### src/rtl/bus_arbiter.sv
// Purpose: round-robin sequencer for src->dst moves between bus registers on a shared bus.
// Latency: valid seen in IDLE -> o_req_ready 1 cycle later -> enables 2 cycles later.
// Backpressure: one transfer in flight; requests are ignored outside IDLE and held by requesters until ready.
// Option: define BUS_ARBITER_TURNAROUND_EN to add one bus-release (TURN) cycle after each DRIVE.
module bus_arbiter #(
  parameter int c_regs      = 4,
  parameter int c_reqs      = 2,
  parameter int c_sel_width = 2
) (
  input  logic                            i_clock,
  input  logic                            i_reset,
  input  logic [c_reqs-1:0]               i_req_valid,
  input  logic [c_reqs*c_sel_width-1:0]   i_req_src,
  input  logic [c_reqs*c_sel_width-1:0]   i_req_dst,
  output logic [c_reqs-1:0]               o_req_ready,
  output logic [c_regs-1:0]               o_enable_out,
  output logic [c_regs-1:0]               o_enable_in,
  output logic                            o_busy
);

  localparam int c_ptr_width = (c_reqs > 1) ? $clog2(c_reqs) : 1;

  typedef logic [c_ptr_width-1:0] ptr_t;
  typedef logic [c_sel_width-1:0] sel_t;

`ifdef BUS_ARBITER_TURNAROUND_EN
  typedef enum logic [1:0] {IDLE, GRANT, DRIVE, TURN} state_t;
`else
  typedef enum logic [1:0] {IDLE, GRANT, DRIVE} state_t;
`endif

  state_t state, state_nxt;

  ptr_t ptr;          // round-robin pointer: first requester to consider
  ptr_t ptr_nxt;
  ptr_t winner;       // arbitration result from current inputs
  ptr_t winner_q;     // requester being served
  sel_t win_src, win_dst;
  sel_t src_q, dst_q;
  logic any_valid;

  logic [c_reqs-1:0] ready_nxt;
  logic [c_regs-1:0] enable_out_nxt, enable_in_nxt;
  logic              busy_nxt;
  logic              src_ok, dst_ok, distinct;

  // Round-robin pick: lowest valid index at/after ptr, else lowest valid index below ptr.
  always_comb begin
    any_valid = 1'b0;
    winner    = '0;
    win_src   = '0;
    win_dst   = '0;
    for (int r = c_reqs - 1; r >= 0; r--) begin
      if (i_req_valid[r] && (r < int'(ptr))) begin
        any_valid = 1'b1;
        winner    = ptr_t'(r);
        win_src   = i_req_src[r*c_sel_width +: c_sel_width];
        win_dst   = i_req_dst[r*c_sel_width +: c_sel_width];
      end
    end
    for (int r = c_reqs - 1; r >= 0; r--) begin
      if (i_req_valid[r] && (r >= int'(ptr))) begin
        any_valid = 1'b1;
        winner    = ptr_t'(r);
        win_src   = i_req_src[r*c_sel_width +: c_sel_width];
        win_dst   = i_req_dst[r*c_sel_width +: c_sel_width];
      end
    end
  end

  // Pointer advances to the requester after the one being granted, wrapping at c_reqs.
  always_comb begin
    if (int'(winner_q) >= c_reqs - 1) ptr_nxt = '0;
    else                              ptr_nxt = winner_q + ptr_t'(1);
  end

  // State register.
  always_ff @(posedge i_clock) begin
    if (i_reset) state <= IDLE;
    else         state <= state_nxt;
  end

  // Next-state logic: IDLE -> GRANT -> DRIVE -> (TURN ->) IDLE.
  always_comb begin
    state_nxt = state;
    case (state)
      IDLE:    if (any_valid) state_nxt = GRANT;
      GRANT:   state_nxt = DRIVE;
`ifdef BUS_ARBITER_TURNAROUND_EN
      DRIVE:   state_nxt = TURN;
      TURN:    state_nxt = IDLE;
`else
      DRIVE:   state_nxt = IDLE;
`endif
      default: state_nxt = IDLE;
    endcase
  end

  // Latch the winning request on leaving IDLE; move the pointer during GRANT.
  always_ff @(posedge i_clock) begin
    if (i_reset) begin
      ptr      <= '0;
      winner_q <= '0;
      src_q    <= '0;
      dst_q    <= '0;
    end else begin
      if (state == IDLE && any_valid) begin
        winner_q <= winner;
        src_q    <= win_src;
        dst_q    <= win_dst;
      end
      if (state == GRANT) ptr <= ptr_nxt;
    end
  end

  // Output decode for the upcoming state; a bad or equal index keeps the enables quiet,
  // and an unusable source also blocks the load so nobody captures a floating bus.
  always_comb begin
    ready_nxt      = '0;
    enable_out_nxt = '0;
    enable_in_nxt  = '0;
    busy_nxt       = (state_nxt != IDLE);
    src_ok         = int'(src_q) < c_regs;
    dst_ok         = int'(dst_q) < c_regs;
    distinct       = (src_q != dst_q);
    for (int r = 0; r < c_reqs; r++) begin
      if (state_nxt == GRANT && int'(winner) == r) ready_nxt[r] = 1'b1;
    end
    for (int r = 0; r < c_regs; r++) begin
      if (state_nxt == DRIVE && src_ok && distinct && int'(src_q) == r)
        enable_out_nxt[r] = 1'b1;
      if (state_nxt == DRIVE && src_ok && dst_ok && distinct && int'(dst_q) == r)
        enable_in_nxt[r] = 1'b1;
    end
  end

  // Output register: nothing combinational reaches the ports.
  always_ff @(posedge i_clock) begin
    if (i_reset) begin
      o_req_ready  <= '0;
      o_enable_out <= '0;
      o_enable_in  <= '0;
      o_busy       <= 1'b0;
    end else begin
      o_req_ready  <= ready_nxt;
      o_enable_out <= enable_out_nxt;
      o_enable_in  <= enable_in_nxt;
      o_busy       <= busy_nxt;
    end
  end

endmodule

### config.mk
export PLATFORM = asap7
export DESIGN_NAME = bus_arbiter
export DESIGN_NICKNAME = d
export VERILOG_FILES = /design/src/rtl/bus_arbiter.sv
export SDC_FILE = /design/constraint.sdc
export NUM_CORES = 1
export LEC_CHECK = 0
export ABC_AREA = 1
export CORE_MARGIN = 1.5
export CORE_UTILIZATION = 65
export CORNER = BC
export CTS_CLUSTER_DIAMETER = 8
export DETAILED_ROUTE_END_ITERATION = 10
export DONT_BUFFER_PORTS = 1
export MAX_ROUTING_LAYER = M5
export PLACE_DENSITY_LB_ADDON = 0.1
export SLEW_MARGIN = 20
export SYNTH_ARGS = -nofsm -noshare
export SYNTH_HDL_FRONTEND = slang
export SYNTH_SLANG_ARGS = --single-unit
### constraint.sdc
# times in ps, capacitances in fF
create_clock -name i_clock -period 400 [get_ports i_clock]
set_clock_uncertainty 10 [all_clocks]
set_input_delay 40 -clock i_clock [delete_from_list [all_inputs] [get_ports i_clock]]
set_output_delay 40 -clock i_clock [all_outputs]
set_load 0.5 [all_outputs]
# After elaboration in Yosys (flattened, before gate mapping)
# Cells that the tools add are included.
[op_classes]
addsub = 1
multipliers = 0
n_div = 0
magnitude_cmp = 3
n_eq_ne = 10
shift = 0
n_mux = 24
bitwise_logic = 1
n_reduce_logical = 18
[op_table]
columns = ["op", "count"]
rows = [
  ["two-way mux 1 bit", 16],
  ["logical AND 1 bit", 14],
  ["two-way mux 2 bit", 7],
  ["equality test 2 bit, second input constant", 5],
  ["equality test 2 x 1 -> 1 bit, second input constant", 4],
  ["zero test 2 bit", 3],
  ["one-hot mux 2 bit (2 select lines)", 1],
  ["!= test 2 bit", 1],
  ["nonzero test 2 bit", 1],
  ["adder 1 bit, second input constant", 1],
  ["greater-or-equal comparator 1 bit, first input constant", 1],
  ["greater-or-equal comparator 1 bit, second input constant", 1],
  ["less-than comparator 1 bit, first input constant", 1],
  ["NOT 1 bit", 1],
]
[totals]
reg_bits = 19
latchBits = 0
ram_bits = 0
rom_bits = 0
in_bits = 12
out_inout_bits = 11
word_cells = 66
memories = 0

# Depth between registers and ports, before layout
# Gate-level depths: netlist of run 1.
[depth]
ltp_word = 11
depth_mapped = 5
mapped_depth_nobuf = 5

# Worst setup path before layout of run 1
# No wires, ideal clock.
[synth_path]
path_type = "reg-to-reg"
from = "reg dst_q[1]"
to = "reg o_enable_out[2]"
setup_time_ps = 15.0
arrival_time_ps = 112.7
t_required_ps = 375.0
path_slack_ps = 262.4
path_stages_with_launch = 5
path_buffers = 1
period_less_slack_ps = 137.6
path_cell_list = "DFFHQNx1 -> XOR2x2 -> OAI21x1 -> BUFx3 -> NOR2x1"
[synth_via]
elab_chain_len = 4
[synth_lines]
columns = ["item", "line", "source"]
rows = [
  ["from (decl)", "39", "sel_t src_q, dst_q;"],
  ["from (signal assigned)", "110", "dst_q <= win_dst;"],
  ["!= test 2 bit", "125", "distinct = (src_q != dst_q);"],
  ["logical AND 1 bit (2 in a row)", "130", "if (state_nxt == DRIVE && src_ok && distinct && int'(src_q) == r)"],
  ["two-way mux 1 bit", "130", ""],
  ["to (signal assigned)", "146", "o_enable_out <= enable_out_nxt;"],
  ["to (decl)", "16", "output logic [c_regs-1:0] o_enable_out,"],
]
# Every way passes these cells.
# A chain may end at the register's enable or synchronous reset.

# Final worst setup path of run 1
[layout_path]
from = "reg ptr"
to = "reg dst_q[1]"
[layout_via]
elab_chain_len = 6
elab_cells_between_ends = 11
classes_between = "order compare: 2; mux: 6; reduce/logical: 3"
[layout_lines]
columns = ["item", "line", "source"]
rows = [
  ["from (decl)", "34", "ptr_t ptr;"],
  ["from (signal assigned)", "112", "if (state == GRANT) ptr <= ptr_nxt;"],
  ["less-than comparator 1 bit", "54", "if (i_req_valid[r] && (r < int'(ptr))) begin"],
  ["logical AND 1 bit", "54", ""],
  ["two-way mux 1 bit", "54", ""],
  ["two-way mux 1 bit (2 in a row)", "62", "if (i_req_valid[r] && (r >= int'(ptr))) begin"],
  ["logical AND 1 bit", "107", "if (state == IDLE && any_valid) begin"],
]
# Parallel ways exist; a longest one is shown, timed or not.

==> impl_summary.log, run 1 <==
[metrics] area delta synth->final: 11.9%
[metrics] delay of the slowest cell on the worst path: 48 ps
[metrics] Final Routed Wirelength: 187 microns
[metrics] routed length on M2: approximately 70 microns
[metrics] number of max-capacitance violations reported: 0
[metrics] global-route wire length before repair: 317 microns
[metrics] arrival time reported for the critical path endpoint: 172 ps
[metrics] Design Power: about 0.14 mW
[metrics] total global routing track utilization: 5.71%
[metrics] length of the first detailed-routing pass in iterations: 2
[metrics] initial core utilization: a little under three quarters
[metrics] clock tree from TritonCTS: built
[metrics] M4 Wirelength: 25 microns
[metrics] vias: 728
[metrics] final net count: 118
[metrics] Max Freq: 6410 MHz
[metrics] number of hold buffers added after CTS: 8
[metrics] largest net degree at the start of global routing: 11
[metrics] worst hold-check path type: input pin to flip-flop
[metrics] Layout fillers: 79
[metrics] H-tree depth reported by CTS: 1
[metrics] final slew viol count: 0
[metrics] Hold Vio Cnt, Final: 0
[metrics] Max-Slew Margin vs Limit: 76.6%
[metrics] Clock Sink Count: 19
[metrics] power density over cell area: 10100 nW/um^2
[metrics] fraction of layout cells with a size suffix above 1: a little under a quarter
[metrics] Die Y-Extent: 7.42 microns
[metrics] Top-Level Pins: 23
[metrics] area enclosed by the die boundary: 55.1 sq um
[metrics] Synth Warn #: 1
[metrics] Die X-Extent: 7.42 microns
[metrics] mean routed wirelength per cell: ~1.4 microns
[metrics] number of global-route vias before repair: 748
[metrics] DR iter-0 viols: 25
[metrics] measured slew at the worst slew-check pin: 75.0 ps
[metrics] flop2flop setup slack: 244 ps
[metrics] number of nets still failing antenna checks after routing: 0
[metrics] count of buffers added by post-CTS timing repair for setup: 0
[metrics] post-synthesis cell type with the largest combined area: DFFHQNx1_ASAP7_75t_R
[metrics] P_leak: 7.32 nW
[metrics] cell area after synthesis: between 10 and 15 sq um
[metrics] Seq/Total Area, Yosys: between 40% and 50%
[metrics] PortBufs: 0
[metrics] summed negative setup slack over all endpoints: 0 ps
[metrics] Clock Path Buffers: 2
[metrics] Critical Path, Cell by Cell: NAND2x1, NAND2x1, INVx2, OAI21x1, OAI21x1, BUFx2
[metrics] Skew-Pair Late Insertion Delay: 33 ps
[metrics] async set-or-reset flop fraction in the synthesized netlist: 0%
[metrics] sum of overflow across all layers after global routing: 0
[metrics] path type of the worst setup path: flip-flop to flip-flop
[metrics] TritonCTS Buffers: 3
[metrics] per-instance average area after synthesis: 0.134 sq um
[metrics] final setup vio count: 0
[metrics] setup repair after global routing missed its margin: false
[metrics] Final Wtd Congestion: 0.625
[metrics] DR vias/cell: 5.39
[metrics] distinct cell type count after synthesis: 19
[metrics] startpoint kind of the worst setup timing path: flip-flop
[metrics] critical-path cell with the highest stage delay: DFFHQNx1_ASAP7_75t_R
[metrics] outcome: finished clean
[metrics] WP data required: about 420 ps
[metrics] Placed Cells: ~120
[metrics] Syn Inst Count: 95
[metrics] CTS-repair resized insts: 0
[metrics] # rows: 15
[metrics] drt drc: 0
[metrics] Worst-path clk slew: 22 ps
[metrics] largest cells by area after synthesis: DFFHQNx1_ASAP7_75t_R (44%), NOR3x1_ASAP7_75t_R (10%), NAND2x1_ASAP7_75t_R (8.3%)
[metrics] number of non-filler instances in the completed layout: approximately 140
[metrics] number of register bits inferred by synthesis: 19
[metrics] CORE AREA: approximately 18 sq um
[metrics] maximum resistive drop on vdd: 3950 uV
[metrics] clock tree root buffer cell: BUFx2_ASAP7_75t_R
[metrics] area fraction of the dominant cell type after synthesis: approximately 44%
[metrics] Post-DP HPWL: approximately 150 microns
[metrics] Ant. Diodes: 0
[metrics] Final Critical Period: 156 ps
[metrics] highest signal layer in the routed design: M5
[metrics] syn nets: 107
[metrics] M3 routed WL: a little under 90 microns
[metrics] crit end category: flip-flop
[metrics] share of the clock period used by the worst path: 39.0%
[metrics] worst-path maximum fanout: 4
[metrics] top cells by count, synth: DFFHQNx1_ASAP7_75t_R (19), INVx1_ASAP7_75t_R (19), NAND2x1_ASAP7_75t_R (12), NOR3x1_ASAP7_75t_R (8), OAI21x1_ASAP7_75t_R (8)
[metrics] flip-flop cell with the highest count after synthesis: DFFHQNx1_ASAP7_75t_R
## path summary, 6_finish.rpt
check / from / endpoint / cells after the start
worst max-delay path: ptr / dst_q[1] / 6
worst min-delay path: i_reset / o_enable_out[2] / 2
worst max register to register: ptr / dst_q[1] / 6
worst min register to register: winner_q / ptr / 1
## critical path, delay by kind of cell, from the launching register on
family                 cells  cell delay, ps
buffers and inverters      2              29
and+or+nand+nor            2              41
DFF                        1              48
AOI/OAI and AO/OA          2              20
## flip-flops by register name, indices dropped and copies added (netlist names)
name / cells
state: 2
o_req_ready: 2
src_q: 2
dst_q: 2
o_enable_in: 4
o_busy: 1
o_enable_out: 4
winner_q: 1
ptr: 1
## area by class of cell
cell class	count	area (sq um)	share of cell area, %
multi-input cells	52	5.90	41.5
repair buffers	8	0.583	4.10
well taps	30	0.875	6.15
flip-flops and latches	19	5.54	38.9
clock buffers	4	0.292	2.05
inverters	22	1.04	7.27
## cell usage in the layout, fill, tap and decap left out
cell,Yosys,routed
INVx1_ASAP7_75t_R,19,19
DFFHQNx1_ASAP7_75t_R,19,19
NAND2x1_ASAP7_75t_R,12,12
BUFx2_ASAP7_75t_R,0,12
NOR3x1_ASAP7_75t_R,8,8
OAI21x1_ASAP7_75t_R,8,8
AOI21x1_ASAP7_75t_R,6,6
NOR2x1_ASAP7_75t_R,4,4
NOR2x2_ASAP7_75t_R,3,3
OA21x2_ASAP7_75t_R,3,3
INVx2_ASAP7_75t_R,2,2
AND3x1_ASAP7_75t_R,2,2
XOR2x2_ASAP7_75t_R,2,2
INVx4_ASAP7_75t_R,1,1
AND2x2_ASAP7_75t_R,1,1
OR2x2_ASAP7_75t_R,1,1
AO21x1_ASAP7_75t_R,1,1
OR3x1_ASAP7_75t_R,1,1
## routing by layer
layer / track usage, % / vias to the layer above
M4: 2.32 / 8
M1: - / 309
M5: 2.28 / 0
M7: - / -
M6: - / 0
M3: 8.97 / 39
M2: 7.91 / 372
## logic make-up (layout without fill, tap and decap cells)
kind of cell | after synthesis | after routing | share of synthesized area, %
flops | 19 | 19 | 43.6
simple gates | 32 | 32 | 28.0
compound gates | 18 | 18 | 15.9
buf+inv | 24 | 34 | 9.98
xor+xnor | 2 | 2 | 2.52
## stage by stage
| stage | utilization [%] | cell area [sq um] | setup WS [ps] | hold WS, ps |
|---|---|---|---|---|
| after floorplan | - | 12.7 | 262 | 30.4 |
| after global placement | 75.4 | 13.4 | 252 | 25.7 |
| after detailed placement | 75.4 | 13.4 | 248 | 25.8 |
| after CTS | 80.3 | 14.2 | 246 | 2.28 |
| after global routing | 80.3 | 14.2 | 242 | 2.24 |
| final | 80.3 | 14.2 | 244 | 2.89 |
## report_power, final
part | leakage [nW] | switching [mW] | internal [mW]
clock | 0.174 | 0.0208 | 0.0134
combinational | 4.05 | 0.0177 | 0.0112
sequential | 3.10 | 0.00348 | 0.0771
total | 7.32 | 0.0420 | 0.102
(Power assumes the default switching activity.)
==> inputs of run 2 (changes only) <==
CORE_UTILIZATION = 60   (was 65)
clock period = 150 ps   (was 400 ps; I/O delays follow)
==> run 2 against run 1 <==
- worst hold slack got worse by 0.86 ps
- critical path depth did not move
- maximum frequency rose by 7.8%
- flip-flop and latch count is the same
- power grew to 3.1 times the previous value
- critical endpoint is now o_req_ready[1]
- global-route usage increased by 0.41 points
- register-to-register slack lost 240 ps
- clock power rose to 3.9 times the previous value
- clock-buffer cell count did not move
==> impl_summary.log, run 2 (synthesis gave the netlist of run 1 again) <==
[metrics] PortBufs: 0
[metrics] Final Critical Period: 145 ps
[metrics] startpoint kind of the worst setup timing path: flip-flop
[metrics] drt drc: 0
[metrics] DR iter-0 viols: 12
[metrics] Design Power: 0.444 mW
[metrics] Post-DP HPWL: between 150 and 200 microns
[metrics] critical path depth: 6
[metrics] clock tree from TritonCTS: built
[metrics] routed length on M2: ~81 microns
[metrics] share of the clock period used by the worst path: a little over nine tenths
[metrics] most frequent cell on the critical path: NAND2x1_ASAP7_75t_R
[metrics] FF-to-FF path depth: 6
[metrics] worst-path maximum fanout: 4
[metrics] Skew-Pair Late Insertion Delay: 34 ps
[metrics] largest net degree at the start of global routing: 12
[metrics] Die Y-Extent: 7.60 microns
[metrics] measured slew at the worst slew-check pin: 75.0 ps
[metrics] setup repair after global routing missed its margin: false
[metrics] area delta synth->final: 26.1%
[metrics] path type of the worst setup path: flip-flop to flip-flop
[metrics] Max-Slew Margin vs Limit: approximately three quarters
[metrics] fraction of layout cells with a size suffix above 1: 36.5%
[metrics] clock tree root buffer cell: BUFx2_ASAP7_75t_R
[metrics] length of the first detailed-routing pass in iterations: 4
[metrics] initial core utilization: 64.1%
[metrics] number of global-route vias before repair: 812
[metrics] outcome: finished clean
[metrics] mean routed wirelength per cell: 1.30 microns
[metrics] number of nets still failing antenna checks after routing: 0
[metrics] WP data required: 169 ps
[metrics] Placed Cells: roughly 130
[metrics] Top Registers: o_enable_in x4, o_enable_out x4
[metrics] DR vias/cell: 5.11
[metrics] area enclosed by the die boundary: 57.8 sq um
[metrics] worst hold-check path type: input pin to flip-flop
[metrics] delay of the slowest cell on the worst path: 47 ps
[metrics] most frequent cells in the layout: BUFx2_ASAP7_75t_R (28), INVx1_ASAP7_75t_R (19), DFFHQNx1_ASAP7_75t_R (19), NAND2x1_ASAP7_75t_R (12)
[metrics] number of non-filler instances in the completed layout: between 150 and 200
[metrics] arrival time reported for the critical path endpoint: 164 ps
[metrics] P_leak: 8.73 nW
[metrics] TritonCTS Buffers: 3
[metrics] maximum resistive drop on vdd: approximately 11000 uV
[metrics] Worst-path clk slew: between 20 and 25 ps
[metrics] vias: 808
[metrics] final net count: ~140
[metrics] M3 routed WL: 96 microns
[metrics] Clock Path Buffers: 2
[metrics] H-tree depth reported by CTS: 1
[metrics] Hold Vio Cnt, Final: 0
[metrics] cell family with most CP delay: simple AND/OR/NAND/NOR gates
[metrics] Die X-Extent: 7.60 microns
[metrics] Final Routed Wirelength: just over 200 microns
[metrics] Cells on Worst Hold Path: 3
[metrics] crit end category: flip-flop
[metrics] sum of overflow across all layers after global routing: 0
[metrics] total global routing track utilization: ~6.1%
[metrics] Critical Path, Cell by Cell: NAND2x1, NAND2x1, INVx2, NAND2x1, NOR2x1, BUFx2
[metrics] final setup vio count: 0
[metrics] Final Wtd Congestion: 0.604
[metrics] critical-path cell with the highest stage delay: DFFHQNx1_ASAP7_75t_R
[metrics] power density over cell area: 27700 nW/um^2
[metrics] total buffers and inverters traversed by the critical path: 2
[metrics] Ant. Diodes: 0
[metrics] highest signal layer in the routed design: M5
[metrics] CORE AREA: 19.8 sq um
[metrics] commonest non-fill, non-tap cell in the layout: BUFx2_ASAP7_75t_R
[metrics] Clock Sink Count: 19
[metrics] summed negative setup slack over all endpoints: 0 ps
[metrics] CTS-repair resized insts: 0
[metrics] Top-Level Pins: 23
[metrics] global-route wire length before repair: 342 microns
[metrics] final slew viol count: 0
[metrics] Max Freq: 6910 MHz
[metrics] number of max-capacitance violations reported: 0
[metrics] # rows: 16
[metrics] M4 Wirelength: roughly 20 microns
## run 2: what timing repair did
| item | in CTS | in global routing |
|---|---|---|
| hold endpoints to repair | 19 | 0 |
| endpoints found under the setup margin | 0 | 2 |
| hold buffers | 25 | 0 |
| setup buffers | 0 | 1 |
## run 2: per-stage QoR
step                      cell area, sq um  hold slack [ps]  utilization, %  worst slack [ps]
after CTS                             16.0            0.237            80.4              5.54
after detailed placement              13.7            0.901            69.0              7.86
after global placement                13.7            0.940            69.0              10.6
after global routing                  16.0             1.11            80.9             0.136
final                                 16.0             2.04            80.9              5.36
after floorplan                       12.7             8.83               -              12.4
## run 2: per-layer routing
layer / up-vias / GRT usage [%]
M3: 38 / 9.51
M1: 351 / -
M4: 7 / 1.85
M6: 0 / -
M7: - / -
M5: 0 / 2.53
M2: 412 / 9.05
## run 2: layout make-up
type / count / area [sq um]
Sequential cell: 19 / 5.54
Inverter: 22 / 1.04
Fill cell: 88 / 3.79
Multi-Input combinational cell: 52 / 5.90
Clock buffer: 4 / 0.452
Tap cell: 32 / 0.933
Timing Repair Buffer: 29 / 2.17
## run 2: worst min-delay path, delay by kind of cell
kind          cells  cell delay (ps)
buf+inv           1               14
simple gates      2               28
## run 2: final timing paths
| kind | startpoint | to | slack [ps] |
|---|---|---|---|
| min | i_req_valid[0] | state[0] | 2 |
| max reg2reg | ptr | o_req_ready[1] | 5 |
| max | ptr | o_req_ready[1] | 5 |
| min reg2reg | winner_q | ptr | 32 |
## run 2: where the power goes
group	switching (mW)	total [mW]	leakage (nW)	internal (mW)
combinational	0.0560	0.0993	5.27	0.0433
clock	0.0594	0.132	0.359	0.0721
sequential	0.00712	0.213	3.10	0.206
